## config.mk

```make
export PLATFORM = ihp-sg13g2
export DESIGN_NAME = vga_board_renderer
export DESIGN_NICKNAME = d
export VERILOG_FILES = /design/src/rtl/vga_pkg.sv /design/src/rtl/vga_timing_gen.sv /design/src/rtl/vga_board_renderer.sv
export SDC_FILE = /design/constraint.sdc
export NUM_CORES = 1
export LEC_CHECK = 0
export ABC_AREA = 1
export BUFFER_PORTS_ARGS = -buffer_cell sg13g2_buf_2
export CELL_PAD_IN_SITES_DETAIL_PLACEMENT = 0
export CELL_PAD_IN_SITES_GLOBAL_PLACEMENT = 1
export CORE_UTILIZATION = 52
export CTS_CLUSTER_SIZE = 6
export DETAILED_ROUTE_END_ITERATION = 10
export PLACE_DENSITY = 0.91
export SETUP_SLACK_MARGIN = 0.4
export SYNTH_ARGS = -nofsm -noshare
export SYNTH_HDL_FRONTEND = slang
export SYNTH_SLANG_ARGS = --single-unit
```

## constraint.sdc

```tcl
create_clock -name clk -period 5.7 [get_ports clk]
set_input_delay 0.285 -clock clk [delete_from_list [all_inputs] [get_ports clk]]
set_output_delay 0.285 -clock clk [all_outputs]
set_load 0.005 [all_outputs]
```

## src/rtl/vga_pkg.sv

```systemverilog
// Shared definitions for the VGA board renderer.
//   - Default 640x480@60 timing constants (H_TOTAL, V_TOTAL, sync bounds).
//   - RGB444 colour constants.
//   - Cell-owner encoding (2 bits per cell in board_state).
//   - Per-axis incremental region tracker (type plus step/start helpers).
//     Each screen axis is tracked as: before the board, inside a cell,
//     inside a gap, or past the board.
package vga_pkg;

  // Default VGA 640x480@60 timing, in pixel ticks / lines.
  localparam int H_ACTIVE_DEF = 640;
  localparam int H_FP_DEF     = 16;
  localparam int H_SYNC_DEF   = 96;
  localparam int H_BP_DEF     = 48;
  localparam int V_ACTIVE_DEF = 480;
  localparam int V_FP_DEF     = 10;
  localparam int V_SYNC_DEF   = 2;
  localparam int V_BP_DEF     = 33;

  localparam int H_TOTAL      = H_ACTIVE_DEF + H_FP_DEF + H_SYNC_DEF + H_BP_DEF;
  localparam int V_TOTAL      = V_ACTIVE_DEF + V_FP_DEF + V_SYNC_DEF + V_BP_DEF;
  localparam int H_SYNC_START = H_ACTIVE_DEF + H_FP_DEF;
  localparam int H_SYNC_END   = H_SYNC_START + H_SYNC_DEF;
  localparam int V_SYNC_START = V_ACTIVE_DEF + V_FP_DEF;
  localparam int V_SYNC_END   = V_SYNC_START + V_SYNC_DEF;

  // Width of the scan counters and intra-cell offset counters.
  localparam int XW = 12;
  localparam logic [XW-1:0] AX_ONE = {{(XW-1){1'b0}}, 1'b1};

  // RGB444 colours, {R,G,B}.
  localparam logic [11:0] COL_P1     = 12'hF00;
  localparam logic [11:0] COL_P2     = 12'h0F0;
  localparam logic [11:0] COL_RSVD   = 12'hF0F;
  localparam logic [11:0] COL_GRID   = 12'hFFF;
  localparam logic [11:0] COL_CURSOR = 12'hFF0;
  localparam logic [11:0] COL_EMPTY  = 12'h222;
  localparam logic [11:0] COL_BG     = 12'h000;

  typedef enum logic [1:0] {
    EMPTY = 2'b00,
    P1    = 2'b01,
    P2    = 2'b10,
    RSVD  = 2'b11
  } owner_e;

  typedef enum logic [1:0] {
    AX_BEFORE,
    AX_CELL,
    AX_GAP,
    AX_AFTER
  } axis_phase_e;

  // off counts pixels within the current phase (before/cell/gap);
  // idx is the cell column (x axis) or row (y axis).
  typedef struct packed {
    axis_phase_e     phase;
    logic [XW-1:0]   off;
    logic [7:0]      idx;
  } axis_t;

  // Tracker state for screen coordinate 0.
  function automatic axis_t axis_start(input logic [XW-1:0] origin);
    axis_t a;
    a.off   = '0;
    a.idx   = '0;
    a.phase = (origin == '0) ? AX_CELL : AX_BEFORE;
    return a;
  endfunction

  // Tracker state for coordinate+1 given the state at coordinate.
  // gap_len must be at least 1.
  function automatic axis_t axis_step(input axis_t         a,
                                      input logic [XW-1:0] origin,
                                      input logic [XW-1:0] cell_len,
                                      input logic [XW-1:0] gap_len,
                                      input logic [7:0]    n);
    axis_t nx;
    nx = a;
    case (a.phase)
      AX_BEFORE: begin
        if (a.off == origin - AX_ONE) begin
          nx.phase = AX_CELL;
          nx.off   = '0;
        end else begin
          nx.off = a.off + AX_ONE;
        end
      end
      AX_CELL: begin
        if (a.off == cell_len - AX_ONE) begin
          nx.off   = '0;
          nx.phase = (a.idx == n - 8'd1) ? AX_AFTER : AX_GAP;
        end else begin
          nx.off = a.off + AX_ONE;
        end
      end
      AX_GAP: begin
        if (a.off == gap_len - AX_ONE) begin
          nx.phase = AX_CELL;
          nx.off   = '0;
          nx.idx   = a.idx + 8'd1;
        end else begin
          nx.off = a.off + AX_ONE;
        end
      end
      default: nx = a;
    endcase
    return nx;
  endfunction

endpackage

```

## src/rtl/vga_timing_gen.sv

```systemverilog
// VGA timing generator: pixel-tick divider, h/v scan counters, raw
// (undelayed) active-low syncs, active-area flag and frame_start pulse.
// Ports:
//   clk, reset        system clock, async active-high reset
//   tick              one-clk pulse every CLK_DIV clocks; every stage
//                     downstream advances only when tick is high
//   h_cnt, v_cnt      current scan position (counter stage)
//   line_end          h_cnt is the last pixel of the line
//   frame_end         line_end on the last line of the frame
//   hsync_raw, vsync_raw  syncs for the current counter value
//   active            current counter value is inside the visible area
//   frame_start       registered one-clk pulse after the tick that
//                     consumes scan position (0,0)
module vga_timing_gen
  import vga_pkg::*;
#(
  parameter int CLK_DIV  = 4,
  parameter int H_ACTIVE = H_ACTIVE_DEF,
  parameter int H_FP     = H_FP_DEF,
  parameter int H_SYNC   = H_SYNC_DEF,
  parameter int H_BP     = H_BP_DEF,
  parameter int V_ACTIVE = V_ACTIVE_DEF,
  parameter int V_FP     = V_FP_DEF,
  parameter int V_SYNC   = V_SYNC_DEF,
  parameter int V_BP     = V_BP_DEF
) (
  input  logic          clk,
  input  logic          reset,
  output logic          tick,
  output logic [XW-1:0] h_cnt,
  output logic [XW-1:0] v_cnt,
  output logic          line_end,
  output logic          frame_end,
  output logic          hsync_raw,
  output logic          vsync_raw,
  output logic          active,
  output logic          frame_start
);

  localparam int HT  = H_ACTIVE + H_FP + H_SYNC + H_BP;
  localparam int VT  = V_ACTIVE + V_FP + V_SYNC + V_BP;
  localparam int HSS = H_ACTIVE + H_FP;
  localparam int HSE = HSS + H_SYNC;
  localparam int VSS = V_ACTIVE + V_FP;
  localparam int VSE = VSS + V_SYNC;

  logic [7:0] div_cnt;

  assign tick = (div_cnt == 8'(CLK_DIV - 1));

  always_ff @(posedge clk or posedge reset) begin
    if (reset) begin
      div_cnt <= '0;
    end else if (tick) begin
      div_cnt <= '0;
    end else begin
      div_cnt <= div_cnt + 8'd1;
    end
  end

  assign line_end  = (h_cnt == XW'(HT - 1));
  assign frame_end = line_end && (v_cnt == XW'(VT - 1));

  always_ff @(posedge clk or posedge reset) begin
    if (reset) begin
      h_cnt <= '0;
      v_cnt <= '0;
    end else if (tick) begin
      if (line_end) begin
        h_cnt <= '0;
        v_cnt <= frame_end ? '0 : v_cnt + AX_ONE;
      end else begin
        h_cnt <= h_cnt + AX_ONE;
      end
    end
  end

  assign hsync_raw = !((h_cnt >= XW'(HSS)) && (h_cnt < XW'(HSE)));
  assign vsync_raw = !((v_cnt >= XW'(VSS)) && (v_cnt < XW'(VSE)));
  assign active    = (h_cnt < XW'(H_ACTIVE)) && (v_cnt < XW'(V_ACTIVE));

  always_ff @(posedge clk or posedge reset) begin
    if (reset) begin
      frame_start <= 1'b0;
    end else begin
      frame_start <= tick && (h_cnt == '0) && (v_cnt == '0);
    end
  end

endmodule

```

## src/rtl/vga_board_renderer.sv

```systemverilog
// NxN game-board renderer for VGA (default 640x480@60, RGB444).
// Draws grid lines, cell owners, a cursor outline and a win-line
// highlight from a board snapshot taken at the start of vertical blank,
// so input changes during a frame never tear the picture.
// Pipeline, advancing only on the pixel tick:
//   S0 scan counters -> S1 region/cell decode -> S2 colour and sync regs.
//   Pins show counter position (h,v) two ticks after it is presented.
// Ports:
//   clk, reset            system clock, async active-high reset
//   board_state [2*NC]    2 bits per cell, row-major (00 empty, 01 P1,
//                         10 P2, 11 reserved)
//   cursor_idx, cursor_en cursor cell and enable (idx >= NC: no cursor)
//   win_mask [NC]         cells on the winning line
//   hsync, vsync          active-low syncs, aligned with colour
//   VGA_R/VGA_G/VGA_B     colour
//   frame_start           one-clk pulse when scan position (0,0) is ticked
// Optional build macro VGA_BOARD_BLINK_EN: a 6-bit frame counter makes win
// cells blink (interior black while bit 5 is set). Without it, win cells
// are highlighted steadily.
module vga_board_renderer
  import vga_pkg::*;
#(
  parameter int BOARD_N  = 3,
  parameter int CELL_W   = 100,
  parameter int CELL_H   = 100,
  parameter int GAP      = 8,
  parameter int ORIGIN_X = 55,
  parameter int ORIGIN_Y = 28,
  parameter int CURSOR_T = 4,
  parameter int CLK_DIV  = 4,
  parameter int H_ACTIVE = H_ACTIVE_DEF,
  parameter int H_FP     = H_FP_DEF,
  parameter int H_SYNC   = H_SYNC_DEF,
  parameter int H_BP     = H_BP_DEF,
  parameter int V_ACTIVE = V_ACTIVE_DEF,
  parameter int V_FP     = V_FP_DEF,
  parameter int V_SYNC   = V_SYNC_DEF,
  parameter int V_BP     = V_BP_DEF,
  localparam int NC      = BOARD_N * BOARD_N,
  localparam int CIDX_W  = (NC > 1) ? $clog2(NC) : 1
) (
  input  logic              clk,
  input  logic              reset,
  input  logic [2*NC-1:0]   board_state,
  input  logic [CIDX_W-1:0] cursor_idx,
  input  logic              cursor_en,
  input  logic [NC-1:0]     win_mask,
  output logic              hsync,
  output logic              vsync,
  output logic [3:0]        VGA_R,
  output logic [3:0]        VGA_G,
  output logic [3:0]        VGA_B,
  output logic              frame_start
);

  // ---------------------------------------------------------------- S0
  logic          tick;
  logic [XW-1:0] h_cnt, v_cnt;
  logic          line_end, frame_end;
  logic          hsync_raw, vsync_raw, active;

  vga_timing_gen #(
    .CLK_DIV  (CLK_DIV),
    .H_ACTIVE (H_ACTIVE),
    .H_FP     (H_FP),
    .H_SYNC   (H_SYNC),
    .H_BP     (H_BP),
    .V_ACTIVE (V_ACTIVE),
    .V_FP     (V_FP),
    .V_SYNC   (V_SYNC),
    .V_BP     (V_BP)
  ) u_timing (
    .clk         (clk),
    .reset       (reset),
    .tick        (tick),
    .h_cnt       (h_cnt),
    .v_cnt       (v_cnt),
    .line_end    (line_end),
    .frame_end   (frame_end),
    .hsync_raw   (hsync_raw),
    .vsync_raw   (vsync_raw),
    .active      (active),
    .frame_start (frame_start)
  );

  // ---------------------------------------------------------- snapshot
  logic [2*NC-1:0]   snap_board;
  logic [NC-1:0]     snap_win;
  logic [CIDX_W-1:0] snap_cur_idx;
  logic              snap_cur_on;

  always_ff @(posedge clk or posedge reset) begin
    if (reset) begin
      snap_board   <= '0;
      snap_win     <= '0;
      snap_cur_idx <= '0;
      snap_cur_on  <= 1'b0;
    end else if (tick && (v_cnt == XW'(V_ACTIVE)) && (h_cnt == '0)) begin
      snap_board   <= board_state;
      snap_win     <= win_mask;
      snap_cur_idx <= cursor_idx;
      // An out-of-range index is folded into "cursor off" here so the
      // decode only needs an equality compare.
      snap_cur_on  <= cursor_en && (int'(cursor_idx) < NC);
    end
  end

  // ------------------------------------------------- incremental decode
  // ax_q/ay_q describe the current h_cnt/v_cnt position; they are stepped
  // on the same ticks as the counters. row_base_q = row * BOARD_N, kept
  // by repeated addition so the cell index needs no multiplier.
  axis_t             ax_q, ay_q;
  logic [CIDX_W-1:0] row_base_q;

  always_ff @(posedge clk or posedge reset) begin
    if (reset) begin
      ax_q       <= axis_start(XW'(ORIGIN_X));
      ay_q       <= axis_start(XW'(ORIGIN_Y));
      row_base_q <= '0;
    end else if (tick) begin
      if (line_end) begin
        ax_q <= axis_start(XW'(ORIGIN_X));
        if (frame_end) begin
          ay_q       <= axis_start(XW'(ORIGIN_Y));
          row_base_q <= '0;
        end else begin
          ay_q <= axis_step(ay_q, XW'(ORIGIN_Y), XW'(CELL_H), XW'(GAP), 8'(BOARD_N));
          if ((ay_q.phase == AX_GAP) && (ay_q.off == XW'(GAP - 1))) begin
            row_base_q <= row_base_q + CIDX_W'(BOARD_N);
          end
        end
      end else begin
        ax_q <= axis_step(ax_q, XW'(ORIGIN_X), XW'(CELL_W), XW'(GAP), 8'(BOARD_N));
      end
    end
  end

  logic              x_cell, y_cell, x_box, y_box;
  logic              in_cell, in_grid, on_edge, on_cursor;
  logic [CIDX_W-1:0] cell_idx;
  owner_e            cell_owner;
  logic              cell_win;

  assign x_cell   = (ax_q.phase == AX_CELL);
  assign y_cell   = (ay_q.phase == AX_CELL);
  assign x_box    = x_cell || (ax_q.phase == AX_GAP);
  assign y_box    = y_cell || (ay_q.phase == AX_GAP);
  assign in_cell  = x_cell && y_cell;
  assign in_grid  = x_box && y_box && !in_cell;
  assign cell_idx = row_base_q + CIDX_W'(ax_q.idx);

  assign on_edge  = (ax_q.off < XW'(CURSOR_T)) || (ax_q.off >= XW'(CELL_W - CURSOR_T)) ||
                    (ay_q.off < XW'(CURSOR_T)) || (ay_q.off >= XW'(CELL_H - CURSOR_T));
  assign on_cursor = in_cell && snap_cur_on && (cell_idx == snap_cur_idx) && on_edge;

  // Cell lookup as a constant-indexed mux over the snapshot.
  always_comb begin
    cell_owner = EMPTY;
    cell_win   = 1'b0;
    for (int k = 0; k < NC; k++) begin
      if (cell_idx == CIDX_W'(k)) begin
        cell_owner = owner_e'(snap_board[2*k +: 2]);
        cell_win   = snap_win[k];
      end
    end
  end

  // ---------------------------------------------------------------- S1
  logic   s1_active, s1_cursor, s1_grid, s1_cell, s1_win;
  owner_e s1_owner;
  logic   s1_hsync, s1_vsync;

  always_ff @(posedge clk or posedge reset) begin
    if (reset) begin
      s1_active <= 1'b0;
      s1_cursor <= 1'b0;
      s1_grid   <= 1'b0;
      s1_cell   <= 1'b0;
      s1_win    <= 1'b0;
      s1_owner  <= EMPTY;
      s1_hsync  <= 1'b1;
      s1_vsync  <= 1'b1;
    end else if (tick) begin
      s1_active <= active;
      s1_cursor <= on_cursor;
      s1_grid   <= in_grid;
      s1_cell   <= in_cell;
      s1_win    <= cell_win;
      s1_owner  <= cell_owner;
      s1_hsync  <= hsync_raw;
      s1_vsync  <= vsync_raw;
    end
  end

  // ------------------------------------------------------------- blink
  logic blink_off;

`ifdef VGA_BOARD_BLINK_EN
  logic [5:0] frame_cnt;

  always_ff @(posedge clk or posedge reset) begin
    if (reset) begin
      frame_cnt <= '0;
    end else if (frame_start) begin
      frame_cnt <= frame_cnt + 6'd1;
    end
  end

  assign blink_off = frame_cnt[5];
`else
  assign blink_off = 1'b0;
`endif

  // ---------------------------------------------------------------- S2
  logic [11:0] cell_col, pix_col, rgb_q;

  always_comb begin
    case (s1_owner)
      P1:      cell_col = COL_P1;
      P2:      cell_col = COL_P2;
      RSVD:    cell_col = COL_RSVD;
      default: cell_col = COL_EMPTY;
    endcase
    // Win highlight forces blue full-on for owned cells only.
    if (s1_win && (s1_owner != EMPTY)) begin
      cell_col[3:0] = 4'hF;
    end
    if (s1_win && blink_off) begin
      cell_col = COL_BG;
    end

    if (!s1_active) begin
      pix_col = COL_BG;
    end else if (s1_cursor) begin
      pix_col = COL_CURSOR;
    end else if (s1_grid) begin
      pix_col = COL_GRID;
    end else if (s1_cell) begin
      pix_col = cell_col;
    end else begin
      pix_col = COL_BG;
    end
  end

  always_ff @(posedge clk or posedge reset) begin
    if (reset) begin
      rgb_q <= '0;
      hsync <= 1'b1;
      vsync <= 1'b1;
    end else if (tick) begin
      rgb_q <= pix_col;
      hsync <= s1_hsync;
      vsync <= s1_vsync;
    end
  end

  assign VGA_R = rgb_q[11:8];
  assign VGA_G = rgb_q[7:4];
  assign VGA_B = rgb_q[3:0];

endmodule

```

## ihp-sg13g2_excerpts/config.mk

```make
# From ihp-sg13g2/config.mk (excerpt)
# The design's config.mk overrides what is set with ?=.
export DONT_USE_CELLS += \
sg13g2_lgcp_1 \
sg13g2_sighold \
sg13g2_slgcp_1 \
sg13g2_dfrbp_2
export IO_PLACER_V ?= Metal2
export IO_PLACER_H ?= Metal3
export MIN_ROUTING_LAYER    ?= Metal2
export MAX_ROUTING_LAYER    ?= Metal5
```

## ihp-sg13g2_excerpts/tech.lef

```lef
# From ihp-sg13g2/lef/sg13g2_tech.lef (excerpt)
LAYER Metal1
  TYPE ROUTING ;
  DIRECTION HORIZONTAL ;
  PITCH 0.42 ;
  WIDTH 0.16 ;
END Metal1
LAYER Metal2
  TYPE ROUTING ;
  DIRECTION VERTICAL ;
  PITCH 0.48 ;
  WIDTH 0.20 ;
END Metal2
LAYER Metal3
  TYPE ROUTING ;
  DIRECTION HORIZONTAL ;
  PITCH 0.42 ;
  WIDTH 0.20 ;
END Metal3
LAYER Metal4
  TYPE ROUTING ;
  DIRECTION VERTICAL ;
  PITCH 0.48 ;
  WIDTH 0.20 ;
END Metal4
LAYER Metal5
  TYPE ROUTING ;
  DIRECTION HORIZONTAL ;
  PITCH 0.42 ;
  WIDTH 0.20 ;
END Metal5
# From ihp-sg13g2/lef/sg13g2_stdcell.lef (excerpt)
SITE CoreSite
  CLASS CORE ;
  SIZE 0.48 BY 3.78 ;
END CoreSite
```

## ihp-sg13g2_excerpts/setRC.tcl

```tcl
# From ihp-sg13g2/setRC.tcl (excerpt)
# Resistance in kohm and capacitance in pF, per um of wire. Final timing uses extracted values instead.
set_layer_rc -layer Metal2 -resistance 2.53519E-03 -capacitance 1.69121E-04
set_layer_rc -layer Metal3 -resistance 1.54329E-03 -capacitance 1.82832E-04
set_layer_rc -layer Metal4 -resistance 6.31424E-04 -capacitance 1.66454E-04
set_layer_rc -layer Metal5 -resistance 6.84051E-04 -capacitance 8.57431E-05
set_wire_rc -signal -resistance 2.07259E-03 -capacitance 1.73072E-04
set_wire_rc -clock -resistance 2.48603E-03 -capacitance 1.44812E-04
```

## ihp-sg13g2_excerpts/cells.lib

```liberty
/* Parts of the Liberty data used for synthesis and timing (excerpt, values as in the source).
   Cells: for some kinds of gate, the type with the most instances after synthesis of run 1. Some
   cells of the worst setup path after synthesis of run 1 are included. Delay tables are given for
   some arcs of that path, cut to the rows and columns near its slews and loads. Where several
   tables fit an arc's edges, the slowest sets its delay; tables that set no delay on this path are
   left out. Further tables are examples, with their first few index points only. Everything else is
   left out. */
/* ihp-sg13g2/lib/sg13g2_stdcell_typ_1p20V_25C.lib */
library (sg13g2_stdcell_typ_1p20V_25C) {
  delay_model : table_lookup;
  capacitive_load_unit (1,pf);
  leakage_power_unit : "1pW";
  time_unit : "1ns";
  voltage_unit : "1V";
  nom_temperature : 25;
  nom_voltage : 1.2;
  operating_conditions (sg13g2_stdcell_typ_1p20V_25C) {
    process : 1;
    temperature : 25;
    voltage : 1.2;
  }
  power_lut_template (POWER_7x7ds1) {
    variable_1 : input_transition_time;
    variable_2 : total_output_net_capacitance;
  }
  lu_table_template (TIMING_DELAY_7x7ds1) {
    variable_1 : input_net_transition;
    variable_2 : total_output_net_capacitance;
  }
  power_lut_template (passive_POWER_7x1ds1) {
    variable_1 : input_transition_time;
  }
  cell (sg13g2_buf_4) {
    area : 14.5152;
    pin (X) {
      direction : "output";
      function : "A";
      timing () {
        related_pin : "A";
        timing_sense : positive_unate;
        timing_type : combinational;
        cell_fall (TIMING_DELAY_7x7ds1) {
          index_1 ("0.0186, 0.0966");
          index_2 ("0.001, 0.0936, 0.156");
          values ( \
            "0.0624446, 0.126646, 0.162059", \
            "0.0998451, 0.165055, 0.200625" \
          );
        }
      }
    }
    pin (A) {
      direction : "input";
      capacitance : 0.00370215;
    }
  }
  cell (sg13g2_dfrbpq_1) {
    area : 48.9888;
    cell_leakage_power : 510.516;
    pin (Q) {
      direction : "output";
      function : "IQ";
      timing () {
        related_pin : "CLK";
        timing_sense : non_unate;
        timing_type : rising_edge;
        cell_fall (TIMING_DELAY_7x7ds1) {
          index_1 ("0.0186, 0.0966, 0.174");
          index_2 ("0.001, 0.0234, 0.039");
          values ( \
            "0.154285, 0.209118, 0.243731", \
            "0.191894, 0.246853, 0.281603", \
            "0.217177, 0.272107, 0.306819" \
          );
        }
      }
    }
    pin (CLK) {
      direction : "input";
      capacitance : 0.00276968;
      internal_power () {
        rise_power (passive_POWER_7x1ds1) {
          index_1 ("0.0186, 0.0966, 0.174");
          values ( \
            "0.0110468, 0.0106605, 0.0106869" \
          );
        }
      }
    }
    pin (D) {
      direction : "input";
      capacitance : 0.00141962;
    }
    pin (RESET_B) {
      direction : "input";
      capacitance : 0.00508666;
    }
    ff (IQ,IQN) {
      clear : "RESET_B'";
      clocked_on : "CLK";
      next_state : "D";
    }
  }
  cell (sg13g2_inv_1) {
    area : 5.4432;
    cell_leakage_power : 63.0032;
    pin (Y) {
      direction : "output";
      function : "!(A)";
      internal_power () {
        related_pin : "A";
        rise_power (POWER_7x7ds1) {
          index_1 ("0.0186, 0.0966");
          index_2 ("0.001, 0.0234, 0.039");
          values ( \
            "0.00151837, 0.00195253, 0.00194656", \
            "0.00151792, 0.00171085, 0.00178751" \
          );
        }
      }
    }
    pin (A) {
      direction : "input";
      capacitance : 0.00286745;
    }
  }
  cell (sg13g2_inv_4) {
    area : 10.8864;
    pin (Y) {
      direction : "output";
      function : "!(A)";
      timing () {
        related_pin : "A";
        timing_sense : negative_unate;
        timing_type : combinational;
        cell_rise (TIMING_DELAY_7x7ds1) {
          index_1 ("0.0186, 0.0966");
          index_2 ("0.001, 0.0936, 0.156");
          values ( \
            "0.01671, 0.0844096, 0.127816", \
            "0.031066, 0.126824, 0.17191" \
          );
        }
      }
    }
    pin (A) {
      direction : "input";
      capacitance : 0.0112211;
    }
  }
  cell (sg13g2_nand2_1) {
    area : 7.2576;
    cell_leakage_power : 81.2456;
    pin (Y) {
      direction : "output";
      function : "!(A*B)";
    }
    pin (A) {
      direction : "input";
      capacitance : 0.00288593;
    }
    pin (B) {
      direction : "input";
      capacitance : 0.00297812;
    }
  }
  cell (sg13g2_nand2_2) {
    area : 10.8864;
    pin (Y) {
      direction : "output";
      function : "!(A*B)";
      timing () {
        related_pin : "A";
        timing_sense : negative_unate;
        timing_type : combinational;
        cell_fall (TIMING_DELAY_7x7ds1) {
          index_1 ("0.0186, 0.0966, 0.174, 0.3294");
          index_2 ("0.001, 0.0468");
          values ( \
            "0.027759, 0.128487", \
            "0.0486642, 0.169885", \
            "0.0604594, 0.205843", \
            "0.0763355, 0.262417" \
          );
        }
      }
    }
    pin (A) {
      direction : "input";
      capacitance : 0.00559162;
    }
    pin (B) {
      direction : "input";
      capacitance : 0.00571313;
    }
  }
  cell (sg13g2_nor2_1) {
    area : 7.2576;
    cell_leakage_power : 82.9235;
    pin (Y) {
      direction : "output";
      function : "!(A+B)";
    }
    pin (A) {
      direction : "input";
      capacitance : 0.00304068;
    }
    pin (B) {
      direction : "input";
      capacitance : 0.00291906;
    }
  }
  cell (sg13g2_nor3_2) {
    area : 16.3296;
    pin (Y) {
      direction : "output";
      function : "!(A+B+C)";
      timing () {
        related_pin : "C";
        timing_sense : negative_unate;
        timing_type : combinational;
        cell_rise (TIMING_DELAY_7x7ds1) {
          index_1 ("0.0186, 0.0966, 0.174");
          index_2 ("0.001, 0.0468");
          values ( \
            "0.0462979, 0.253526", \
            "0.0695274, 0.282839", \
            "0.0837911, 0.313448" \
          );
        }
      }
    }
    pin (A) {
      direction : "input";
      capacitance : 0.00575969;
    }
    pin (B) {
      direction : "input";
      capacitance : 0.0057518;
    }
    pin (C) {
      direction : "input";
      capacitance : 0.00557185;
    }
  }
  cell (sg13g2_o21ai_1) {
    area : 9.072;
    cell_leakage_power : 126.64;
    pin (Y) {
      direction : "output";
      function : "!((A1+A2)*B1)";
      timing () {
        related_pin : "B1";
        timing_sense : negative_unate;
        timing_type : combinational;
        when : "(!A1 * A2)";
        cell_rise (TIMING_DELAY_7x7ds1) {
          index_1 ("0.0186, 0.0966");
          index_2 ("0.001, 0.0234");
          values ( \
            "0.0262113, 0.103863", \
            "0.049992, 0.147256" \
          );
        }
      }
    }
    pin (A1) {
      direction : "input";
      capacitance : 0.00337155;
    }
    pin (A2) {
      direction : "input";
      capacitance : 0.0033406;
    }
    pin (B1) {
      direction : "input";
      capacitance : 0.00320963;
    }
  }
}
```

## After elaboration in Yosys (flattened, before gate mapping)

Cells that the tools add are included.

| storage, ports and cells | value |
|---|---|
| word-level logic and storage cells | 177 |
| register bits after elaboration | 136 |
| input port bits | 34 |

| operators by class | value |
|---|---|
| reduce and logical (&&, ||, !) cells | 46 |
| muxes and demuxes | 51 |
| magnitude comparators | 11 |
| add/subtract/negate cells | 9 |
| equality and inequality tests | 34 |

Operator list:

| cell | count |
|---|---|
| 12-bit two-way mux | 12 |
| 14-bit one-hot mux with 3 select lines | 2 |
| 12-bit by 1-bit adder with 12-bit output, second input constant | 4 |
| 22-bit two-way mux | 2 |
| 8-bit two-way mux | 5 |
| 12-bit one-hot mux with 3 select lines | 1 |
| 2-bit two-way mux | 15 |
| 8-bit by 1-bit adder with 8-bit output, second input constant | 3 |
| 12-bit by 10-bit equality test with 1-bit output, second input constant | 2 |
| 12-bit by 3-bit equality test with 1-bit output, second input constant | 2 |
| 12-bit by 7-bit equality test with 1-bit output, second input constant | 2 |
| 8-bit by 2-bit equality test with 1-bit output, second input constant | 3 |
| 12-bit by 7-bit greater-or-equal comparator with 1-bit output, second input constant | 2 |
| 12-bit logical NOT | 2 |
| 12-bit by 10-bit less-than comparator with 1-bit output, second input constant | 2 |
| 12-bit by 3-bit less-than comparator with 1-bit output, second input constant | 2 |
| 12-bit by 9-bit less-than comparator with 1-bit output, second input constant | 2 |
| 1-bit logical AND | 17 |
| 4-bit by 3-bit equality test with 1-bit output, second input constant | 4 |
| 12-bit by 5-bit equality test with 1-bit output, second input constant | 1 |
| 12-bit by 6-bit equality test with 1-bit output, second input constant | 1 |
| 12-bit by 9-bit equality test with 1-bit output, second input constant | 1 |
| 12-bit by 10-bit greater-or-equal comparator with 1-bit output, second input constant | 1 |
| 12-bit by 9-bit greater-or-equal comparator with 1-bit output, second input constant | 1 |
| 24 further kinds | 62 |

## Longest topological paths before layout

Gate-level depths: netlist of run 1.

| logic depth | value |
|---|---|
| depth in word-level cells | 11 |
| mapped depth | 14 |
| depth with buffers taken out | 13 |

## Modules after synthesis

From an unflattened synthesis of run 1, not the netlist that was laid out.

| second synthesis, totals | value |
|---|---|
| cells, all modules | 842 |
| area, all modules | 12711.6 um2 |

Modules (own cells, without submodules):

| module | sequential area each (um2) | area each (um2) | instances | cells an instance |
|---|---|---|---|---|
| vga_board_renderer | 4751.9 | 9543.7 | 1 | 637 |
| vga_timing_gen | 1616.6 | 3167.9 | 1 | 205 |

## Worst setup path after synthesis of run 1

OpenSTA, ideal clock, no wires.

| path | value |
|---|---|
| kind | flip-flop to flip-flop |
| start | reg u_timing.h_cnt[6] |
| end | reg row_base_q[3] |
| period minus slack after synthesis | 1.312 ns |
| buffers on the path | 1 |
| cell stages (with the launch flop) | 13 |
| path slack | 4.388 ns |
| arrival | 1.188 ns |
| data required time | 5.576 ns |
| library setup time | 0.124 ns |
| path through | dfrbpq_1 -> nor2_2 -> nand2_2 -> nor3_2 -> nand2_1 -> buf_4 -> inv_4 -> nand2_2 -> o21ai_1 -> nand2_2 -> nor3_2 -> xnor2_1 -> nor2_1 |

| between the ends | value |
|---|---|
| longest elaborated chain between the ends | 4 |
| elaborated cells on any way between the ends | 5 |
| classes of those cells | eq/ne: 1; mux: 1; reduce/logical: 3 |

RTL lines:

| element | RTL line | text |
|---|---|---|
| start: declaration | vga_timing_gen.sv:30 | `output logic [XW-1:0] h_cnt,` |
| start signal: assignment | vga_timing_gen.sv:73 | `h_cnt <= h_cnt + AX_ONE;` |
| 12-bit by 10-bit equality test with 1-bit output (*) | vga_timing_gen.sv:61 | `assign line_end = (h_cnt == XW'(HT - 1));` |
| 1-bit logical AND | vga_timing_gen.sv:62 | `assign frame_end = line_end && (v_cnt == XW'(VT - 1));` |
| 2-bit nonzero test (no source line) | - |  |
| 3-bit AND reduction (no source line) | - |  |
| end signal: assignment | vga_board_renderer.sv:129 | `row_base_q <= row_base_q + CIDX_W'(BOARD_N);` |
| end: declaration | vga_board_renderer.sv:113 | `logic [CIDX_W-1:0] row_base_q;` |

Every way passes the cells marked *; elsewhere a longest branch is shown, timed or not.
A chain may end at the register's enable or synchronous reset.

## Final worst setup path of run 1

| path | value |
|---|---|
| start | reg u_timing.div_cnt[2] |
| end | reg snap_board[8] |

| between the ends | value |
|---|---|
| longest elaborated chain between the ends | 3 |

RTL lines:

| element | RTL line | text |
|---|---|---|
| start: declaration | vga_timing_gen.sv:47 | `logic [7:0] div_cnt;` |
| start signal: assignment | vga_timing_gen.sv:57 | `div_cnt <= div_cnt + 8'd1;` |
| 8-bit by 2-bit equality test with 1-bit output | vga_timing_gen.sv:49 | `assign tick = (div_cnt == 8'(CLK_DIV - 1));` |
| 1-bit logical AND (2 in series) | vga_board_renderer.sv:98 | `end else if (tick && (v_cnt == XW'(V_ACTIVE)) && (h_cnt == '0)) begin` |
| end signal: assignment | vga_board_renderer.sv:99 | `snap_board <= board_state;` |
| end: declaration | vga_board_renderer.sv:87 | `logic [2*NC-1:0] snap_board;` |

Every way passes these cells.

## Cells and area after synthesis of run 1, for the excerpt's cell types

Instances and area:

| cell | count | area of all instances (um2) |
|---|---|---|
| dfrbpq_1 | 130 | 6368.5 |
| inv_1 | 119 | 647.7 |
| nand2_1 | 86 | 624.2 |
| nor2_1 | 81 | 587.9 |
| o21ai_1 | 42 | 381.0 |
| nand2_2 | 10 | 108.9 |
| buf_4 | 5 | 72.6 |
| nor3_2 | 3 | 49.0 |
| inv_4 | 2 | 21.8 |
| types not in the excerpt (21) | 333 | 3665.0 |
| total | 811 | 12526.5 |

## Cell delays on the worst setup path before layout of run 1

OpenSTA, ideal clock, no wires.

| launch | value |
|---|---|
| kind | flip-flop to flip-flop |
| launch clock arrival | 0.0000 ns |

Arc by arc:

| cell | arc | transitions | input slew (ns) | load (pF) | arc delay (ns) | output arrival (ns) |
|---|---|---|---|---|---|---|
| dfrbpq_1 | CLK to Q | rise to fall | 0.0000 | 0.0203 | 0.1925 | 0.1925 |
| nor2_2 | A to Y | fall to rise | 0.0698 | 0.0060 | 0.0706 | 0.2631 |
| nand2_2 | B to Y | rise to fall | 0.0498 | 0.0114 | 0.0670 | 0.3300 |
| nor3_2 | C to Y | fall to rise | 0.0525 | 0.0090 | 0.0933 | 0.4233 |
| nand2_1 | B to Y | rise to fall | 0.0977 | 0.0036 | 0.0719 | 0.4952 |
| buf_4 | A to X | fall to fall | 0.0413 | 0.0396 | 0.1003 | 0.5955 |
| inv_4 | A to Y | fall to rise | 0.0450 | 0.0178 | 0.0356 | 0.6310 |
| nand2_2 | A to Y | rise to fall | 0.0302 | 0.0206 | 0.0752 | 0.7063 |
| o21ai_1 | B1 to Y | fall to rise | 0.0814 | 0.0079 | 0.0743 | 0.7806 |
| nand2_2 | A to Y | rise to fall | 0.1185 | 0.0369 | 0.1523 | 0.9329 |
| nor3_2 | C to Y | fall to rise | 0.1300 | 0.0081 | 0.1099 | 1.0428 |
| xnor2_1 | B to Y | rise to rise | 0.1027 | 0.0030 | 0.1081 | 1.1509 |
| nor2_1 | B to Y | rise to fall | 0.0687 | 0.0014 | 0.0369 | 1.1878 |

| at the end point | value |
|---|---|
| arrival | 1.1878 ns |
| data required time | 5.5762 ns |
| path slack | 4.3884 ns |

==> results.toml, run 1 <==
[route]
drcViolationCount = 0
wire_per_inst_um = 24.3
drt_iter0_markers = 347
wl_metal4_um = 967
viasPerCell = 6.42
wl_metal2_um = 11900
drtAntennaViolNets = 0
totalWireLength_um = 22400
dr.pass1.iters = 5
num_vias = 5931
dr_wl_metal3_um = 9580
routed.top_layer = "Metal5"

[global_route]
groute.usage.overall_pct = 8.50
grt_antenna_before_repair = 0
grt_first_pass_wirelength_um = 36500
grt_pass1_vias = 5917
grt_max_degree = 17
overflow = 0

[synth]
syn_avg_cell_area_um2 = 15.4
synth.area.top_cells = "dfrbpq_1 51%, inv_1 5.2%, nand2_1 5.0%, nor2_1 4.7%, mux2_1 4.6%"
synth_cells = 811
synth_cell_types = 30
ys_seq_area_share_pct = 50.8
ys_warn_count = 1
synth.largest_area_cell = "dfrbpq_1"
ys_ff_latch = 130
netlist_area_um2 = 12500
synth_top_area_share_pct = 50.8
synth_nets = 845

[critical_path]
worst-path-buf-inv = 5
crit_start = "u_timing.div_cnt[2]"
r2r_start = "u_timing.div_cnt[2]"
slowest_delay_ns = 0.48
worst-path-max-fanout = 8
path_delay_family = "simple AND/OR/NAND/NOR gates"
critPathKind = "reg -> reg"
endpoint_kind = "register"
arrival_ns = 2.96
critPathSlowestCell = "nand4_1"
crit_top_cell = "buf_1"
critical_path_required_ns = 5.95
path_cells = "nor2_1 -> nand4_1 -> inv_4 -> nand4_1 -> nor4_1 -> nand2_1 -> buf_1 -> buf_1 -> buf_1 -> buf_1 -> mux2_1"
start_kind = "register"

[worst_hold_path]
hold_path.startpoint = "win_mask[0]"
hp-class = "in -> reg"

[sta]
rsz0062_at_grt = "no"
drv_fanout = 1
hold_viol = 0
fin_tns_setup_ns = 0
setup_viol = 0
hold_ws_ns = 0.109
skew_ns = 0.00732
slew_viol_final = 0
fin_crit_sh_pct = 47.6
slew-limit-headroom_pct = 78.7
tightest_slew_ns = 0.535
fin_crit_ns = 2.71
fmax_mhz = 369

[clock_network]
htree_levels = 5
post-cts-setup-buffers = 0
clockBufferDepth = 3
tritoncts = "done"
clk_pin_slew_worst_paths_ns = 0.03
cts_resized = 0
cts_root_buf = "buf_8"
cts_hold_repair.buffers = 0
cts_buffers = 49
insertion_delay_ns = 0.37
cts_sinks = 130

[job]
drv_cap = 0

[power]
vdd_drop_max_uv = 5880
leakage_nw = 652
powerDensity_nw_per_um2 = 168

[cells_and_area]
fillers = 1157
area_delta_synth_final_pct = 16.0
diodes = 0
drive_gt1_share_pct = 14.1
final_nets = 958

[run_status]
violations = "max-fanout violations"
status = "complete, but fails checks"

[floorplanning]
core_um2 = 23400
start_util_pct = 53.6
die-width_um = 190
fp-row-count = 40
io_pins = 49
dieHeight_um = 190
dieArea_um2 = 36200
taps = 0

[placement]
place.gp.congestion = 0.497
numPortBuffers = 48
dpl.hpwl_um = 17000
-- through the flow --
step | utilization (%) | setup WS, ns | area, um^2 | cells | total power [mW]
finish | 62.2 | 2.99 | 14500 | 924 | 2.44
floorplan | - | 2.98 | 12500 | 811 | 1.27
global placement | 55.7 | 3.24 | 13000 | 873 | 1.28
global route | 62.2 | 2.69 | 14500 | 924 | 2.49
detailed placement | 55.7 | 3.11 | 13000 | 873 | 1.28
CTS | 62.2 | 2.97 | 14500 | 924 | 2.45
-- cell families after synthesis --
kind of cell,Yosys count,synth area share [%]
AO/OA/AOI/OAI,85,6.44
AND/OR/NAND/NOR,379,26.6
XOR/XNOR,36,4.17
buffers and inverters,149,7.36
multiplexers,32,4.64
flip-flops,130,50.8
-- final timing paths --
check                                       to  slack, ns  cells after the start
hold reg to reg            u_timing.div_cnt[1]       0.28                      1
max in group asynchronous             rgb_q[7]       4.43                      6
setup reg to reg                 snap_board[8]       2.99                     11
min in group asynchronous              ax_q[2]       0.21                      2
setup / recovery                 snap_board[8]       2.99                     11
hold / removal                     snap_win[0]       0.11                      2
-- worst register-to-register path, delay by kind of cell, from the launching register on --
family | cells | stage delay (ns)
and+or+nand+nor | 5 | 1.22
buffers and inverters | 5 | 1.03
DFF | 1 | 0.19
muxes | 1 | 0.17
-- layer usage --
metal | up-vias | track usage, %
Metal5 | - | 0
Metal4 | 4 | 0.0246
Metal3 | 194 | 13.1
Metal2 | 2709 | 21.9
Metal1 | 3024 | -
-- synthesized netlist by cell type --
master    count
o21ai_1      42
nand3_1      52
xor2_1        9
nor2b_1      13
nor3_1       51
nor4_1        8
nand4_1      42
nand2_1      86
a21oi_2       1
inv_4         2
nand3b_1      5
inv_2         4
dfrbpq_1    130
and3_1        5
nor2_1       81
buf_2         7
a221oi_1      4
nor3_2        3
a22oi_1       3
buf_4         5
inv_1       119
buf_1        12
a21o_1        1
nand2_2      10
mux2_1       32
xnor2_1      27
a21oi_1      34
and2_1        3
nor2_2       13
nand2b_1      7
-- state kept, by name, indices dropped and copies added (netlist names), 2 cells and up --
register,flops
u_timing.v_cnt,12
snap_cur_idx,4
snap_win,9
s1_owner,2
snap_board,18
rgb_q,6
u_timing.h_cnt,12
row_base_q,4
u_timing.div_cnt,8
ay_q,22
ax_q,22
-- area by class of cell --
class | instances | area [um^2] | share of cell area (%)
timing repair buffer | 86 | 711 | 4.90
sequential | 130 | 6370 | 43.8
clock buffer | 49 | 1500 | 10.4
clock inverter | 2 | 10.9 | 0.0749
multi-input combinational | 532 | 5240 | 36.0
inverter | 125 | 699 | 4.81
-- report_power, final --
part           internal, mW  total [mW]  switching [mW]
combinational        0.0146      0.0331          0.0185
sequential             1.23        1.24         0.00460
clock                 0.831        1.17           0.337
total                  2.08        2.44           0.360
-- cell usage in the layout, fill, tap and decap left out, types with 13 or more instances in the layout --
cell type  instances
dfrbpq_1         130
inv_1            121
nand2_1           86
nor2_1            81
nand3_1           52
nor3_1            51
buf_2             48
nand4_1           42
o21ai_1           42
buf_1             38
a21oi_1           34
buf_8             33
mux2_1            32
xnor2_1           27
buf_16            16
nor2_2            13
nor2b_1           13
Note: power is estimated with default switching activity, not from simulation.
==> inputs of run 2 (changes only) <==
--- a/config.mk
+++ b/config.mk
@@ -5,14 +5,14 @@
 export SDC_FILE = /design/constraint.sdc
 export NUM_CORES = 1
 export LEC_CHECK = 0
-export ABC_AREA = 1
+export ABC_AREA = 0
 export BUFFER_PORTS_ARGS = -buffer_cell sg13g2_buf_2
 export CELL_PAD_IN_SITES_DETAIL_PLACEMENT = 0
 export CELL_PAD_IN_SITES_GLOBAL_PLACEMENT = 1
-export CORE_UTILIZATION = 52
+export CORE_UTILIZATION = 45
 export CTS_CLUSTER_SIZE = 6
 export DETAILED_ROUTE_END_ITERATION = 10
-export PLACE_DENSITY = 0.91
+export PLACE_DENSITY = 0.82
 export SETUP_SLACK_MARGIN = 0.4
 export SYNTH_ARGS = -nofsm -noshare
 export SYNTH_HDL_FRONTEND = slang
==> constraint.sdc (replaced) <==
create_clock -name clk -period 2.2 [get_ports clk]
set_input_delay 0.11 -clock clk [delete_from_list [all_inputs] [get_ports clk]]
set_output_delay 0.11 -clock clk [all_outputs]
set_load 0.005 [all_outputs]
==> run 2 against run 1 <==
Compared with the run above:
- the flow still finishes with violations (max-fanout violations)
- non-clock buffer count is 66 higher
- clock skew is 0.0099 ns higher
- utilization is 7.1 points lower
- first-iteration DRC count is 24% lower
- highest routed layer unchanged
- die area is 17% higher
- via count is 2.4% lower
- clock-buffer cell count stayed put
==> results.toml, run 2 <==
[run_status]
status = "complete, but fails checks"
violations = "max-fanout violations"

[critical_path]
slowest_delay_ns = 0.26
path_cells = "nor4_1 -> nand4_1 -> nor4_1 -> and2_2 -> buf_1 -> mux2_1"
r2r_cells = 6
r2r_start = "u_timing.div_cnt[4]"
endpoint_kind = "register"
critPathSlowestCell = "nor4_1"
rrSetupSlack_ns = 0.47
critical_path_required_ns = 2.44
crit_top_cell = "nor4_1"
arrival_ns = 1.97
critPathKind = "reg -> reg"
start_kind = "register"
worst-path-max-fanout = 8
rr_endpoint = "snap_win[2]"

[synth]
syn_avg_cell_area_um2 = 16.9
synth_most_common_cell = "dfrbpq_1"
ys_seq_area_share_pct = 48.6
synthTopCellsByCount = "130 x dfrbpq_1, 59 x nor2_1, 56 x o21ai_1"
ys.flop_type = "dfrbpq_1"
netlist_area_um2 = 13100
synth.largest_area_cell = "dfrbpq_1"
synth_nets = 807
synth_top_area_share_pct = 48.6
synth_cells = 773
synth_cell_types = 35
synth.area.top_cells = "dfrbpq_1 49%, mux2_1 6.9%, xnor2_1 5.7%, o21ai_1 3.9%, nor2_1 3.3%"
ys_ff_latch = 130
ys_warn_count = 1

[cells_and_area]
fillers = 1483
diodes = 0
reg_top3 = "ax_q (22), ay_q (22), snap_board (18)"
final_cell_mix = "130 x dfrbpq_1, 64 x buf_1, 59 x nor2_1"
fin_cells = 906
drive_gt1_share_pct = 13.7
final_common_cell = "dfrbpq_1"
area_delta_synth_final_pct = 18.9
final_nets = 940

[global_route]
grt_max_degree = 17
grt_pass1_vias = 6034
grt_first_pass_wirelength_um = 38100
grt_antenna_before_repair = 0
overflow = 0
groute.usage.overall_pct = 7.63

[route]
drt_iter0_markers = 265
num_vias = 5789
viasPerCell = 6.39
wire_per_inst_um = 26.1
drcViolationCount = 0
dr.pass1.iters = 4
totalWireLength_um = 23600
drtAntennaViolNets = 0

[clock_network]
clockBufferDepth = 3
insertion_delay_ns = 0.37
htree_levels = 5
tritoncts = "done"
cts_sinks = 130
clk_pin_slew_worst_paths_ns = 0.03
cts_root_buf = "buf_8"
cts_buffers = 49

[sta]
setup_ws_ns = 0.472
skew_ns = 0.0172
hold_viol = 0
drv_fanout = 1
fin_tns_setup_ns = 0
setup_viol = 0
hold_ws_ns = 0.281
fin_crit_sh_pct = 78.5
fmax_mhz = 579
tightest_slew_ns = 0.383
fin_crit_ns = 1.73
rsz0062_at_grt = "yes"
slew-limit-headroom_pct = 84.7
slew_viol_final = 0

[placement]
numPortBuffers = 48
dp_cells = 813
dpl.hpwl_um = 17000
place_ws_ns = 0.328
place.gp.congestion = 0.519

[floorplanning]
start_util_pct = 46.3
dieArea_um2 = 42300
dieHeight_um = 206
taps = 0
io_pins = 49
core_um2 = 28300
die-width_um = 206
fp-row-count = 44

[job]
drv_cap = 0

[worst_hold_path]
hold_path.startpoint = "u_timing.div_cnt[7]"
worstHoldEndpoint = "u_timing.div_cnt[7]"
hold_depth = 1
hp-class = "reg -> reg"

[power]
powerDensity_nw_per_um2 = 404
p_total_mw = 6.29
vdd_drop_max_uv = 15000
leakage_nw = 902
-- run 2: how the worst max path moves through the flow --
| stage | slack, ns | to | start |
|---|---|---|---|
| CTS | 0.41 | row_base_q[3] | ay_q[16] |
| global placement | 0.39 | snap_board[4] | u_timing.div_cnt[4] |
| detailed placement | 0.33 | row_base_q[3] | u_timing.h_cnt[2] |
| floorplan | 0.73 | u_timing.v_cnt[8] | u_timing.h_cnt[5] |
| global route | 0.37 | snap_win[2] | u_timing.div_cnt[4] |
| finish | 0.47 | snap_win[2] | u_timing.div_cnt[4] |
-- run 2: kinds of logic after synthesis --
group	share of synthesized area, %
AOI/OAI and AO/OA	8.07
muxes	7.80
and+or+nand+nor	22.7
buffers and inverters	5.90
xor gates and xnor gates	6.87
DFF	48.6
-- run 2: area by class of cell --
class | instances | area (um^2) | area share [%]
sequential | 130 | 6370 | 40.9
multi-input combinational | 535 | 5960 | 38.3
timing repair buffer | 152 | 1520 | 9.75
clock buffer | 49 | 1500 | 9.66
inverter | 38 | 209 | 1.34
clock inverter | 2 | 10.9 | 0.0699
-- run 2: layer usage --
layer / wire, um / share of wire (%) / GRT usage (%) / up-vias
Metal1: - / - / - / 3041
Metal2: 13000 / 55 / 19.4 / 2640
Metal3: 9940 / 42 / 11.8 / 106
Metal4: 675 / 2.9 / 0.0736 / 2
Metal5: 13 / 0.055 / 0 / -
-- run 2: metrics by stage --
stage	cell area, um^2	utilization [%]
floorplan	13100	-
global placement	13400	47.5
detailed placement	13400	47.5
CTS	15500	54.8
global route	15600	55.1
finish	15600	55.1
-- run 2: repair_timing --
action	4_1_cts	5_1_grt
gates resized for setup	1	4
endpoints found under the hold margin	33	0
setup buffers	2	7
hold buffers	33	0
gates cloned	0	0
pin swaps	2	4
setup endpoints to repair	42	51
-- run 2: where the power goes --
part / switching, mW / internal (mW) / total (mW)
clock network: 0.864 / 2.15 / 3.02
logic: 0.0448 / 0.0523 / 0.0972
registers: 0 / 3.17 / 3.17
-- run 2: critical path: cells and delay by family, from the launching register on --
family | cells | cell delay, ns
AND/OR/NAND/NOR | 4 | 0.96
flip-flops | 1 | 0.22
buffers and inverters | 1 | 0.21
multiplexers | 1 | 0.20
